--- src/rtl/mem_port_sched_if.sv ---
// mem_port_sched_if: groups the load/store port, the return-address stack port,
// the data-memory port and the status/error flags of mem_port_sched.
//   slave  : the scheduler side (takes requests, drives memory and status)
//   master : the requester / memory side (drives requests and mem_rdata)
// Widths: ls_addr/mem_addr 8 bits, all data 32 bits, everything else 1 bit.
interface mem_port_sched_if;
  // Load/store requester
  logic        ls_req;
  logic        ls_we;
  logic [7:0]  ls_addr;
  logic [31:0] ls_wdata;
  logic        ls_gnt;
  logic        ls_rvalid;
  logic [31:0] ls_rdata;
  // CALL/RET stack requester
  logic        stk_push;
  logic        stk_pop;
  logic [31:0] stk_wdata;
  logic        stk_gnt;
  logic        ret_valid;
  logic [31:0] ret_pc;
  // Data memory
  logic        mem_en;
  logic        mem_we;
  logic [7:0]  mem_addr;
  logic [31:0] mem_wdata;
  logic [31:0] mem_rdata;
  // Status and sticky errors
  logic        stk_empty;
  logic        stk_full;
  logic        busy;
  logic        ovf_err;
  logic        unf_err;
  logic        prot_err;

  modport slave (
    input  ls_req, ls_we, ls_addr, ls_wdata,
    output ls_gnt, ls_rvalid, ls_rdata,
    input  stk_push, stk_pop, stk_wdata,
    output stk_gnt, ret_valid, ret_pc,
    output mem_en, mem_we, mem_addr, mem_wdata,
    input  mem_rdata,
    output stk_empty, stk_full, busy, ovf_err, unf_err, prot_err
  );

  modport master (
    output ls_req, ls_we, ls_addr, ls_wdata,
    input  ls_gnt, ls_rvalid, ls_rdata,
    output stk_push, stk_pop, stk_wdata,
    input  stk_gnt, ret_valid, ret_pc,
    input  mem_en, mem_we, mem_addr, mem_wdata,
    output mem_rdata,
    input  stk_empty, stk_full, busy, ovf_err, unf_err, prot_err
  );
endinterface

--- src/rtl/mem_port_sched.sv ---
// mem_port_sched: shares one single-port data memory between the load/store
// unit and a return-address stack kept in memory at STK_BASE..STK_BASE+STK_DEPTH-1.
// Stack requests (pop over push) win over load/store unless the load/store
// request has been passed over STARVE_MAX times, in which case it wins once.
// All outputs are registered: a request seen in IDLE produces its grant and the
// memory access in the following cycle; mem_rdata is expected valid during that
// access cycle and is returned (ls_rvalid / ret_valid) one cycle later.
// Ports:
//   clk   : clock, all state changes on the rising edge
//   reset : synchronous active-high reset
//   bus   : mem_port_sched_if.slave (request ports, memory port, status flags)
module mem_port_sched #(
  parameter int unsigned STK_DEPTH  = 16,
  parameter logic [7:0]  STK_BASE   = 8'hF0,
  parameter int unsigned STARVE_MAX = 4
) (
  input  logic                  clk,
  input  logic                  reset,
  mem_port_sched_if.slave       bus
);

  localparam int unsigned TOP_W = $clog2(STK_DEPTH + 1);
  localparam int unsigned CNT_W = $clog2(STARVE_MAX + 1);

  typedef enum logic {IDLE, RD_WAIT} state_e;

  state_e             state_q, state_d;
  logic [TOP_W-1:0]   top_q, top_d;
  logic [CNT_W-1:0]   starve_q, starve_d;
  logic               rd_stk_q;   // outstanding read belongs to a pop
  logic               rd_zero_q;  // outstanding read is a blocked load, return 0

  logic               ls_gnt_q, ls_rvalid_q, stk_gnt_q, ret_valid_q;
  logic [31:0]        ls_rdata_q, ret_pc_q;
  logic               mem_en_q, mem_we_q;
  logic [7:0]         mem_addr_q;
  logic [31:0]        mem_wdata_q;
  logic               stk_empty_q, stk_full_q, busy_q;
  logic               ovf_q, unf_q, prot_q;

  logic               idle_c, empty_c, full_c, ls_force_c, ls_prot_c;
  logic               sel_ls_c, sel_pop_c, sel_push_c;

  // Arbitration and next-state values
  always_comb begin
    idle_c     = (state_q == IDLE);
    empty_c    = (top_q == '0);
    full_c     = (top_q == TOP_W'(STK_DEPTH));
    ls_force_c = (starve_q == CNT_W'(STARVE_MAX));
    ls_prot_c  = (32'(bus.ls_addr) >= 32'(STK_BASE)) &&
                 (32'(bus.ls_addr) <  32'(STK_BASE) + STK_DEPTH);
    sel_ls_c   = idle_c && bus.ls_req &&
                 (ls_force_c || !(bus.stk_pop || bus.stk_push));
    sel_pop_c  = idle_c && bus.stk_pop && !sel_ls_c;
    sel_push_c = idle_c && bus.stk_push && !bus.stk_pop && !sel_ls_c;

    top_d = top_q;
    if (sel_pop_c && !empty_c) begin
      top_d = top_q - TOP_W'(1);
    end else if (sel_push_c && !full_c) begin
      top_d = top_q + TOP_W'(1);
    end

    // Blocked loads still pass through RD_WAIT so the requester sees ls_rvalid.
    state_d = IDLE;
    if ((sel_pop_c && !empty_c) || (sel_ls_c && !bus.ls_we)) begin
      state_d = RD_WAIT;
    end

    starve_d = starve_q;
    if (sel_ls_c) begin
      starve_d = '0;
    end else if (idle_c && bus.ls_req && !ls_force_c) begin
      starve_d = starve_q + CNT_W'(1);
    end
  end

  // Scheduler FSM with registered outputs
  always_ff @(posedge clk) begin
    if (reset) begin
      state_q     <= IDLE;
      top_q       <= '0;
      starve_q    <= '0;
      rd_stk_q    <= 1'b0;
      rd_zero_q   <= 1'b0;
      ls_gnt_q    <= 1'b0;
      ls_rvalid_q <= 1'b0;
      ls_rdata_q  <= '0;
      stk_gnt_q   <= 1'b0;
      ret_valid_q <= 1'b0;
      ret_pc_q    <= '0;
      mem_en_q    <= 1'b0;
      mem_we_q    <= 1'b0;
      mem_addr_q  <= '0;
      mem_wdata_q <= '0;
      stk_empty_q <= 1'b1;
      stk_full_q  <= 1'b0;
      busy_q      <= 1'b0;
      ovf_q       <= 1'b0;
      unf_q       <= 1'b0;
      prot_q      <= 1'b0;
    end else begin
      state_q     <= state_d;
      top_q       <= top_d;
      starve_q    <= starve_d;
      stk_empty_q <= (top_d == '0);
      stk_full_q  <= (top_d == TOP_W'(STK_DEPTH));
      busy_q      <= (state_d != IDLE);

      // Pulses and memory port default to idle every cycle
      ls_gnt_q    <= 1'b0;
      ls_rvalid_q <= 1'b0;
      stk_gnt_q   <= 1'b0;
      ret_valid_q <= 1'b0;
      mem_en_q    <= 1'b0;
      mem_we_q    <= 1'b0;
      mem_addr_q  <= '0;
      mem_wdata_q <= '0;

      unique case (state_q)
        IDLE: begin
          if (sel_pop_c) begin
            stk_gnt_q <= 1'b1;
            if (empty_c) begin
              unf_q <= 1'b1;
            end else begin
              mem_en_q   <= 1'b1;
              mem_addr_q <= STK_BASE + 8'(top_q) - 8'd1;
              rd_stk_q   <= 1'b1;
              rd_zero_q  <= 1'b0;
            end
          end else if (sel_push_c) begin
            stk_gnt_q <= 1'b1;
            if (full_c) begin
              ovf_q <= 1'b1;
            end else begin
              mem_en_q    <= 1'b1;
              mem_we_q    <= 1'b1;
              mem_addr_q  <= STK_BASE + 8'(top_q);
              mem_wdata_q <= bus.stk_wdata;
            end
          end else if (sel_ls_c) begin
            ls_gnt_q  <= 1'b1;
            rd_stk_q  <= 1'b0;
            rd_zero_q <= ls_prot_c;
            if (ls_prot_c) begin
              prot_q <= 1'b1;
            end else begin
              mem_en_q    <= 1'b1;
              mem_we_q    <= bus.ls_we;
              mem_addr_q  <= bus.ls_addr;
              mem_wdata_q <= bus.ls_we ? bus.ls_wdata : 32'd0;
            end
          end
        end
        RD_WAIT: begin
          if (rd_stk_q) begin
            ret_valid_q <= 1'b1;
            ret_pc_q    <= bus.mem_rdata;
          end else begin
            ls_rvalid_q <= 1'b1;
            ls_rdata_q  <= rd_zero_q ? 32'd0 : bus.mem_rdata;
          end
        end
        default: ;
      endcase
    end
  end

  assign bus.ls_gnt    = ls_gnt_q;
  assign bus.ls_rvalid = ls_rvalid_q;
  assign bus.ls_rdata  = ls_rdata_q;
  assign bus.stk_gnt   = stk_gnt_q;
  assign bus.ret_valid = ret_valid_q;
  assign bus.ret_pc    = ret_pc_q;
  assign bus.mem_en    = mem_en_q;
  assign bus.mem_we    = mem_we_q;
  assign bus.mem_addr  = mem_addr_q;
  assign bus.mem_wdata = mem_wdata_q;
  assign bus.stk_empty = stk_empty_q;
  assign bus.stk_full  = stk_full_q;
  assign bus.busy      = busy_q;
  assign bus.ovf_err   = ovf_q;
  assign bus.unf_err   = unf_q;
  assign bus.prot_err  = prot_q;

endmodule

--- src/flat_wrapper.sv ---
// flat-port wrapper written by rule: the top's interface ports become plain ports
module mem_port_sched_flat 
#(
  parameter int unsigned STK_DEPTH  = 16,
  parameter logic [7:0]  STK_BASE   = 8'hF0,
  parameter int unsigned STARVE_MAX = 4
)
  (clk, reset, bus_ls_req, bus_ls_we, bus_ls_addr, bus_ls_wdata, bus_ls_gnt, bus_ls_rvalid, bus_ls_rdata, bus_stk_push, bus_stk_pop, bus_stk_wdata, bus_stk_gnt, bus_ret_valid, bus_ret_pc, bus_mem_en, bus_mem_we, bus_mem_addr, bus_mem_wdata, bus_mem_rdata, bus_stk_empty, bus_stk_full, bus_busy, bus_ovf_err, bus_unf_err, bus_prot_err);
  mem_port_sched_if bus_i ();
  input  logic clk;
  input  logic reset;
  input wire logic [$bits(bus_i.ls_req)-1:0] bus_ls_req;
  input wire logic [$bits(bus_i.ls_we)-1:0] bus_ls_we;
  input wire logic [$bits(bus_i.ls_addr)-1:0] bus_ls_addr;
  input wire logic [$bits(bus_i.ls_wdata)-1:0] bus_ls_wdata;
  output wire logic [$bits(bus_i.ls_gnt)-1:0] bus_ls_gnt;
  output wire logic [$bits(bus_i.ls_rvalid)-1:0] bus_ls_rvalid;
  output wire logic [$bits(bus_i.ls_rdata)-1:0] bus_ls_rdata;
  input wire logic [$bits(bus_i.stk_push)-1:0] bus_stk_push;
  input wire logic [$bits(bus_i.stk_pop)-1:0] bus_stk_pop;
  input wire logic [$bits(bus_i.stk_wdata)-1:0] bus_stk_wdata;
  output wire logic [$bits(bus_i.stk_gnt)-1:0] bus_stk_gnt;
  output wire logic [$bits(bus_i.ret_valid)-1:0] bus_ret_valid;
  output wire logic [$bits(bus_i.ret_pc)-1:0] bus_ret_pc;
  output wire logic [$bits(bus_i.mem_en)-1:0] bus_mem_en;
  output wire logic [$bits(bus_i.mem_we)-1:0] bus_mem_we;
  output wire logic [$bits(bus_i.mem_addr)-1:0] bus_mem_addr;
  output wire logic [$bits(bus_i.mem_wdata)-1:0] bus_mem_wdata;
  input wire logic [$bits(bus_i.mem_rdata)-1:0] bus_mem_rdata;
  output wire logic [$bits(bus_i.stk_empty)-1:0] bus_stk_empty;
  output wire logic [$bits(bus_i.stk_full)-1:0] bus_stk_full;
  output wire logic [$bits(bus_i.busy)-1:0] bus_busy;
  output wire logic [$bits(bus_i.ovf_err)-1:0] bus_ovf_err;
  output wire logic [$bits(bus_i.unf_err)-1:0] bus_unf_err;
  output wire logic [$bits(bus_i.prot_err)-1:0] bus_prot_err;
  assign bus_i.ls_req = bus_ls_req;
  assign bus_i.ls_we = bus_ls_we;
  assign bus_i.ls_addr = bus_ls_addr;
  assign bus_i.ls_wdata = bus_ls_wdata;
  assign bus_ls_gnt = bus_i.ls_gnt;
  assign bus_ls_rvalid = bus_i.ls_rvalid;
  assign bus_ls_rdata = bus_i.ls_rdata;
  assign bus_i.stk_push = bus_stk_push;
  assign bus_i.stk_pop = bus_stk_pop;
  assign bus_i.stk_wdata = bus_stk_wdata;
  assign bus_stk_gnt = bus_i.stk_gnt;
  assign bus_ret_valid = bus_i.ret_valid;
  assign bus_ret_pc = bus_i.ret_pc;
  assign bus_mem_en = bus_i.mem_en;
  assign bus_mem_we = bus_i.mem_we;
  assign bus_mem_addr = bus_i.mem_addr;
  assign bus_mem_wdata = bus_i.mem_wdata;
  assign bus_i.mem_rdata = bus_mem_rdata;
  assign bus_stk_empty = bus_i.stk_empty;
  assign bus_stk_full = bus_i.stk_full;
  assign bus_busy = bus_i.busy;
  assign bus_ovf_err = bus_i.ovf_err;
  assign bus_unf_err = bus_i.unf_err;
  assign bus_prot_err = bus_i.prot_err;
  mem_port_sched #(.STK_DEPTH(STK_DEPTH), .STK_BASE(STK_BASE), .STARVE_MAX(STARVE_MAX)) u_core (.clk(clk), .reset(reset), .bus(bus_i));
endmodule
--- config.mk ---
export PLATFORM = asap7
export DESIGN_NAME = mem_port_sched_flat
export DESIGN_NICKNAME = d
export VERILOG_FILES = /design/src/rtl/mem_port_sched_if.sv /design/src/rtl/mem_port_sched.sv /design/src/flat_wrapper.sv
export SDC_FILE = /design/constraint.sdc
export NUM_CORES = 1
export LEC_CHECK = 0
export BUFFER_PORTS_ARGS = -buffer_cell BUFx2_ASAP7_75t_R
export CORE_MARGIN = 3
export CORE_UTILIZATION = 46
export CORNER = BC
export DETAILED_ROUTE_END_ITERATION = 12
export GPL_TIMING_DRIVEN = 0
export HOLD_SLACK_MARGIN = 6.0
export PLACE_DENSITY = 0.78
export SLEW_MARGIN = 25
export SYNTH_ARGS = -nofsm -noshare
export SYNTH_HDL_FRONTEND = slang
export SYNTH_SLANG_ARGS = --single-unit
--- constraint.sdc ---
# times in ps, capacitances in fF
create_clock -name clk -period 163 [get_ports clk]
set_input_delay 16.3 -clock clk [delete_from_list [all_inputs] [get_ports clk]]
set_output_delay 16.3 -clock clk [all_outputs]
set_load 3 [all_outputs]
Word-level counts from Yosys, hierarchy flattened:

Cells that the tools add are included.

* register bits after elaboration: 126
* latch bits: 0
* RAM bits: 0
* memory bits (read-only): 0
* output and inout bits: 116
* memories kept: 0

* add/subtract/negate cells: 5
* multiply operators: 0
* divide/modulo/power cells: 0
* magnitude comparators: 1
* equality and inequality tests: 5
* shift-type cells: 0
* multiplexer cells: 37
* bitwise gates (word level): 4
* reductions and logical operators: 35

Operators with widths (number)
* 2-to-1 mux 32 bit: 6
* 2-to-1 mux 8 bit: 6
* 2-to-1 mux 1 bit: 23
* logical AND 1 bit: 11
* equality test 5 bit, second input constant: 2
* zero test 5 bit: 2
* 2-to-1 mux 5 bit: 2
* greater-or-equal comparator 8 bit, second input constant: 1
* AND reduction 4 bit: 2
* subtractor 8 x 1 -> 8 bit, second input constant: 1
* adder 5 x 6 -> 7 bit, first input constant: 1
* zero test 1 bit: 7
* OR reduction 2 bit: 3
* adder 5 x 1 -> 5 bit, second input constant: 1
* AND reduction 5 bit: 1
* subtractor 5 x 1 -> 5 bit, second input constant: 1
* NOT 1 bit: 4
* AND reduction 2 bit: 2
* OR reduction 4 bit: 1
* adder 3 x 1 -> 3 bit, second input constant: 1
* equality test 3 bit, second input constant: 1
* logical OR 1 bit: 3
* AND reduction 3 bit: 1
* OR reduction 3 bit: 1
* other kinds (3): 3

Logic depth before layout (Yosys ltp):

* word-level depth: 10
* depth in mapped cells: 8
* depth with buffers taken out: 6

Worst setup path after synthesis:

OpenSTA, ideal clock, no wires.

* path type: reg-to-reg
* start: register u_core.starve_q[2]
* end: register u_core.mem_wdata_q[0], in the netlist u_core.bus.mem_wdata[0]
* library setup time: 14.9 ps
* arrival time: 172.7 ps
* required time: 148.1 ps
* setup slack: -24.7 ps
* stages on the path, launching flop included: 7
* path buffers: 1
* clock period less this slack: 187.7 ps
* cell sequence: DFFHQNx1 > INVx1 > AO32x1 > AND3x1 > BUFx2 > AO32x1 > AND2x4

* word-level cells in the longest chain between the ends: 6
* elaborated cells on any way between the ends: 9
* those cells by class: 1 x eq/ne; 2 x mux; 6 x reduce/logical

RTL lines
* from (decl): line mem_port_sched.sv:29 `logic [CNT_W-1:0] starve_q, starve_d;`
* from (signal assigned): line mem_port_sched.sv:105 `starve_q <= starve_d;`
* equality test 3 bit *: line mem_port_sched.sv:49 `ls_force_c = (starve_q == CNT_W'(STARVE_MAX));`
* logical OR 1 bit *: line mem_port_sched.sv:53 `(ls_force_c || !(bus.stk_pop || bus.stk_push));`
* logical AND 1 bit *: line mem_port_sched.sv:52 `sel_ls_c = idle_c && bus.ls_req &&`
* zero test 1 bit: line mem_port_sched.sv:54, mem_port_sched.sv:55
* logical AND 1 bit, on equally long branches: line mem_port_sched.sv:54, mem_port_sched.sv:55
* OR reduction 3 bit (no line) / 2-to-1 mux 32 bit (equally long branches)
* to (signal assigned): line mem_port_sched.sv:140 `mem_wdata_q <= bus.stk_wdata;`
* to (signal assigned): line mem_port_sched.sv:152 `mem_wdata_q <= bus.ls_we ? bus.ls_wdata : 32'd0;`
* to (decl): line mem_port_sched.sv:37 `logic [31:0] mem_wdata_q;`

Every way passes the cells marked *; elsewhere a longest branch is shown, timed or not.
A chain may end at the register's enable or synchronous reset.

Final worst setup path:

* start: register u_core.top_q[2]
* end: register u_core.mem_wdata_q[9], in the netlist u_core.bus.mem_wdata[9]

* word-level cells in the longest chain between the ends: 3

RTL lines
* from (decl): line mem_port_sched.sv:28 `logic [TOP_W-1:0] top_q, top_d;`
* from (signal assigned): line mem_port_sched.sv:104 `top_q <= top_d;`
* equality test 5 bit: line mem_port_sched.sv:48 `full_c = (top_q == TOP_W'(STK_DEPTH));`
* 2-to-1 mux 32 bit: line mem_port_sched.sv:134 `if (full_c) begin`
* 2-to-1 mux 32 bit: line mem_port_sched.sv:132 `end else if (sel_push_c) begin`

Every way passes these cells.

==> impl_metrics.yaml <==
run_status:
  status: "finished with violations"
  violations: "setup timing"
logic_synthesis:
  ys_ff_latch: 126
  avgSynthCellArea_um2: 0.133
  synthCells: 573
  synth_top_flop_cell: "DFFHQNx1"
  synth_cell_types: 34
  syn_nets: 683
  synth_commonest_cells: "INVx1 (127), DFFHQNx1 (126), AO32x1 (67)"
  synth_comb_area_leader: "compound AO/OA/AOI/OAI gates"
  synth_fa_ha_area_share_pct: 0
  yosys.cell_count.top_type: "INVx1"
  synthesis.area_um2: 75.9
  yosys.area_share.simple_pct: 16.5
  yosysTopAreaCell: "DFFHQNx1"
  synth.area.top_cells: "DFFHQNx1 (48%), AO32x1 (10%), INVx1 (7.3%)"
  ys_seq_area_share_pct: 48.4
  async_flop_share_pct: 0
  yosys_warnings: 1
  synth_top_area_share_pct: 48.4
  synth_xor_area_share_pct: 0.211
  synth_compound_area_share_pct: 22.4
timing:
  period_minus_slack_ps: 195
  tightest_slew_ps: 45.8
  slew_viol_final: 0
  grt_setup_unrepaired: "yes"
  relSlewSlack_pct: 85.7
  final.setup.worst_slack_ps: -32.0
  tns_ps: -1147
  fmax_ghz: 5.13
  finalSetupViolCount: 50
  period_share_pct: 120
  finClkSkew_ps: 3.46
  finalHoldViolCount: 0
  whs_ps: 7.96
pwr:
  cellLeakagePower_uw: 0.0866
  power.share.clock_pct: 38.4
  power.density_nw_per_um2: 31100
  seq_power_share_pct: 34.4
  p_sw_uw: 1110
  p_comb_share_pct: 27.2
  switching_share_pct: 27.4
  vdd_drop_max_mv: 13.2
  p_int_uw: 2930
cts:
  cts_buffers: 17
  clk_latency_ps: 61
  cts.sinks: 126
  clkTransAtPathRegs_ps: 12
  cts_tree: "built"
  cts_max_path_buffers: 2
  htree_levels: 4
  cts-root-buf: "BUFx4"
detailed_routing:
  viasPerCell: 6.75
  drtIter0Drc: 216
  wl_per_cell_um: 2.63
  drtAntennaViolNets: 0
  wirelength_um: 3360
  drcViolationCount: 0
  via_count: 8627
  firstDrtPassIters: 4
setup_path:
  ff2ff_path_depth: 8
  cp-start-kind: "register"
  rr_endpoint: "u_core.bus.mem_wdata[9]$_SDFF_PP0_"
  worstSetupPathType: "register to register"
  crit_arrival_ps: 251
  r2r-start: "u_core.top_q[2]$_SDFF_PP0_"
  required_ps: 219
  critPathMaxFanout: 5
  r2r_slack_ps: -32
  crit_path_end_kind: "register"
grt:
  grt_pass1_vias: 7139
  track_usage_pct: 8.80
  grt_max_degree: 17
  grt_pass1_wl_um: 3910
  gr-total-overflow: 0
floorplan:
  core-area_um2: 159
  die_height_um: 18.8
  dieArea_um2: 355
  die_w_um: 18.8
  num_rows: 46
  io-pin-count: 226
  start_util_pct: 47.8
placed_design:
  post-place-ws_ps: -27.1
  dpl.hpwl_um: 1900
  gp_congestion: 0.559
  portBuffers: 225
cells_and_area:
  syn2layout_area_growth_pct: 71.2
  diodes: 0
  n_fill_cell: 593
  nets: 1284
  drive_gt1_share_pct: 66.4
run:
  cap_violations: 0
hold_path:
  hold_class: "input pin to register"
  hold_path_depth: 5
  min_from: "bus_ls_wdata[10]"
  hold_path_end: "u_core.bus.mem_wdata[10]$_SDFF_PP0_"
## sequential cells by signal (all words and copies together) (netlist names)
| name | count |
|---|---|
| u_core.bus.unf_err | 1 |
| u_core.bus.stk_full | 1 |
| u_core.rd_stk_q | 1 |
| u_core.bus.ls_rdata | 32 |
| u_core.starve_q | 3 |
| u_core.bus.ls_gnt | 1 |
| u_core.bus.stk_empty | 1 |
| u_core.bus.ret_pc | 32 |
| u_core.bus.ovf_err | 1 |
| u_core.bus.stk_gnt | 1 |
| u_core.bus.prot_err | 1 |
| u_core.bus.mem_wdata | 32 |
| u_core.bus.ls_rvalid | 1 |
| u_core.bus.mem_en | 1 |
| u_core.top_q | 5 |
| u_core.rd_zero_q | 1 |
| u_core.bus.ret_valid | 1 |
| u_core.bus.mem_addr | 8 |
| u_core.bus.mem_we | 1 |
| u_core.state_q | 1 |
## how the worst max path moves through the flow
stage / cells past startpoint / to / slack, ps / startpoint
2_1_floorplan: 7 / u_core.bus.stk_full$_SDFF_PP0_ / -18 / u_core.state_q$_SDFF_PP0_
3_3_place_gp: 7 / u_core.bus.stk_full$_SDFF_PP0_ / -25 / u_core.state_q$_SDFF_PP0_
3_5_place_dp: 7 / u_core.bus.stk_full$_SDFF_PP0_ / -27 / u_core.state_q$_SDFF_PP0_
4_1_cts: 7 / u_core.bus.mem_wdata[25]$_SDFF_PP0_ / -26 / u_core.top_q[2]$_SDFF_PP0_
5_1_grt: 8 / u_core.bus.mem_wdata[9]$_SDFF_PP0_ / -32 / u_core.top_q[2]$_SDFF_PP0_
6_report: 8 / u_core.bus.mem_wdata[9]$_SDFF_PP0_ / -32 / u_core.top_q[2]$_SDFF_PP0_
## per-stage QoR
stage          area, µm²  instances  util (%)  power [µW]
6_report             130       1278      81.8        4040
3_5_place_dp        95.7        890      60.2        2240
3_3_place_gp        95.7        890      60.2        2230
5_1_grt              130       1278      81.8        4110
2_1_floorplan       76.7        573         -        2010
4_1_cts              118       1130      74.3        3880
## worst max-delay path: stages (launching register included)
cell      delay, ps
DFFHQNx1         39
BUFx6f           15
AND4x2           31
AND2x4           19
BUFx6f           14
NOR3x2           12
BUFx6f           17
AO32x1           24
AND2x2           16
## power by group through the flow
stage | registers, µW | logic, µW | clock network (µW)
3_5_place_dp | 1420 | 812 | 0
4_1_cts | 1390 | 949 | 1550
6_report | 1390 | 1100 | 1550
5_1_grt | 1390 | 1130 | 1590
2_1_floorplan | 1420 | 589 | 0
3_3_place_gp | 1420 | 803 | 0
## final cells by class
class	instances	area (µm²)	share of cell area, %
timing repair buffer	582	43.3	33.3
multi-input combinational	277	30.9	23.8
sequential	126	36.8	28.3
buffer	41	4.14	3.18
clock inverter	7	0.860	0.662
clock buffer	24	5.61	4.32
inverter	129	5.73	4.41
tap	92	2.68	2.06
## cell usage in the layout, fill, tap and decap left out, drive strengths merged
| cell | n |
|---|---|
| BUF | 647 |
| INV | 135 |
| DFFHQN | 126 |
| AO32 | 67 |
| AND2 | 52 |
| NAND2 | 42 |
| OA211 | 35 |
| OA21 | 18 |
| NOR2 | 10 |
| AND3 | 10 |
| OR3 | 8 |
| AOI21 | 6 |
| AO21 | 4 |
| AO221 | 3 |
| AND4 | 3 |
| NOR3 | 2 |
| OA33 | 2 |
| AO22 | 2 |
| OR2 | 2 |
| AO31 | 2 |
| OAI21 | 2 |
| AND5 | 2 |
| OA31 | 1 |
| AO222 | 1 |
| AO33 | 1 |
| AOI22 | 1 |
| XNOR2 | 1 |
| CKINVDC | 1 |
## kinds of logic (layout without fill, tap and decap cells)
logic type	count (synthesis)	count (layout)
flip-flops	126	126
XOR/XNOR	1	1
buffers and inverters	172	783
AO/OA/AOI/OAI	144	145
AND/OR/NAND/NOR	130	131
## metal layers
metal  global-route usage [%]  vias to the layer above  share of wire, %  wire length [µm]
M7                          0                        -                 0                 0
M6                          0                        0                 0                 0
M5                       6.84                        0                13               426
M4                       4.52                      270                12               416
M3                       18.4                      850                50              1680
M2                       13.5                     4378                25               834
M1                          -                     3129                 -                 -
## timing repair
item	in CTS	in global routing
hold buffers	190	135
pin swaps	3	17
resized for setup	14	22
setup buffers	15	10
setup endpoints to repair	78	80
gates cloned	4	5
hold endpoints to repair	118	68
(Power assumes the default switching activity.)
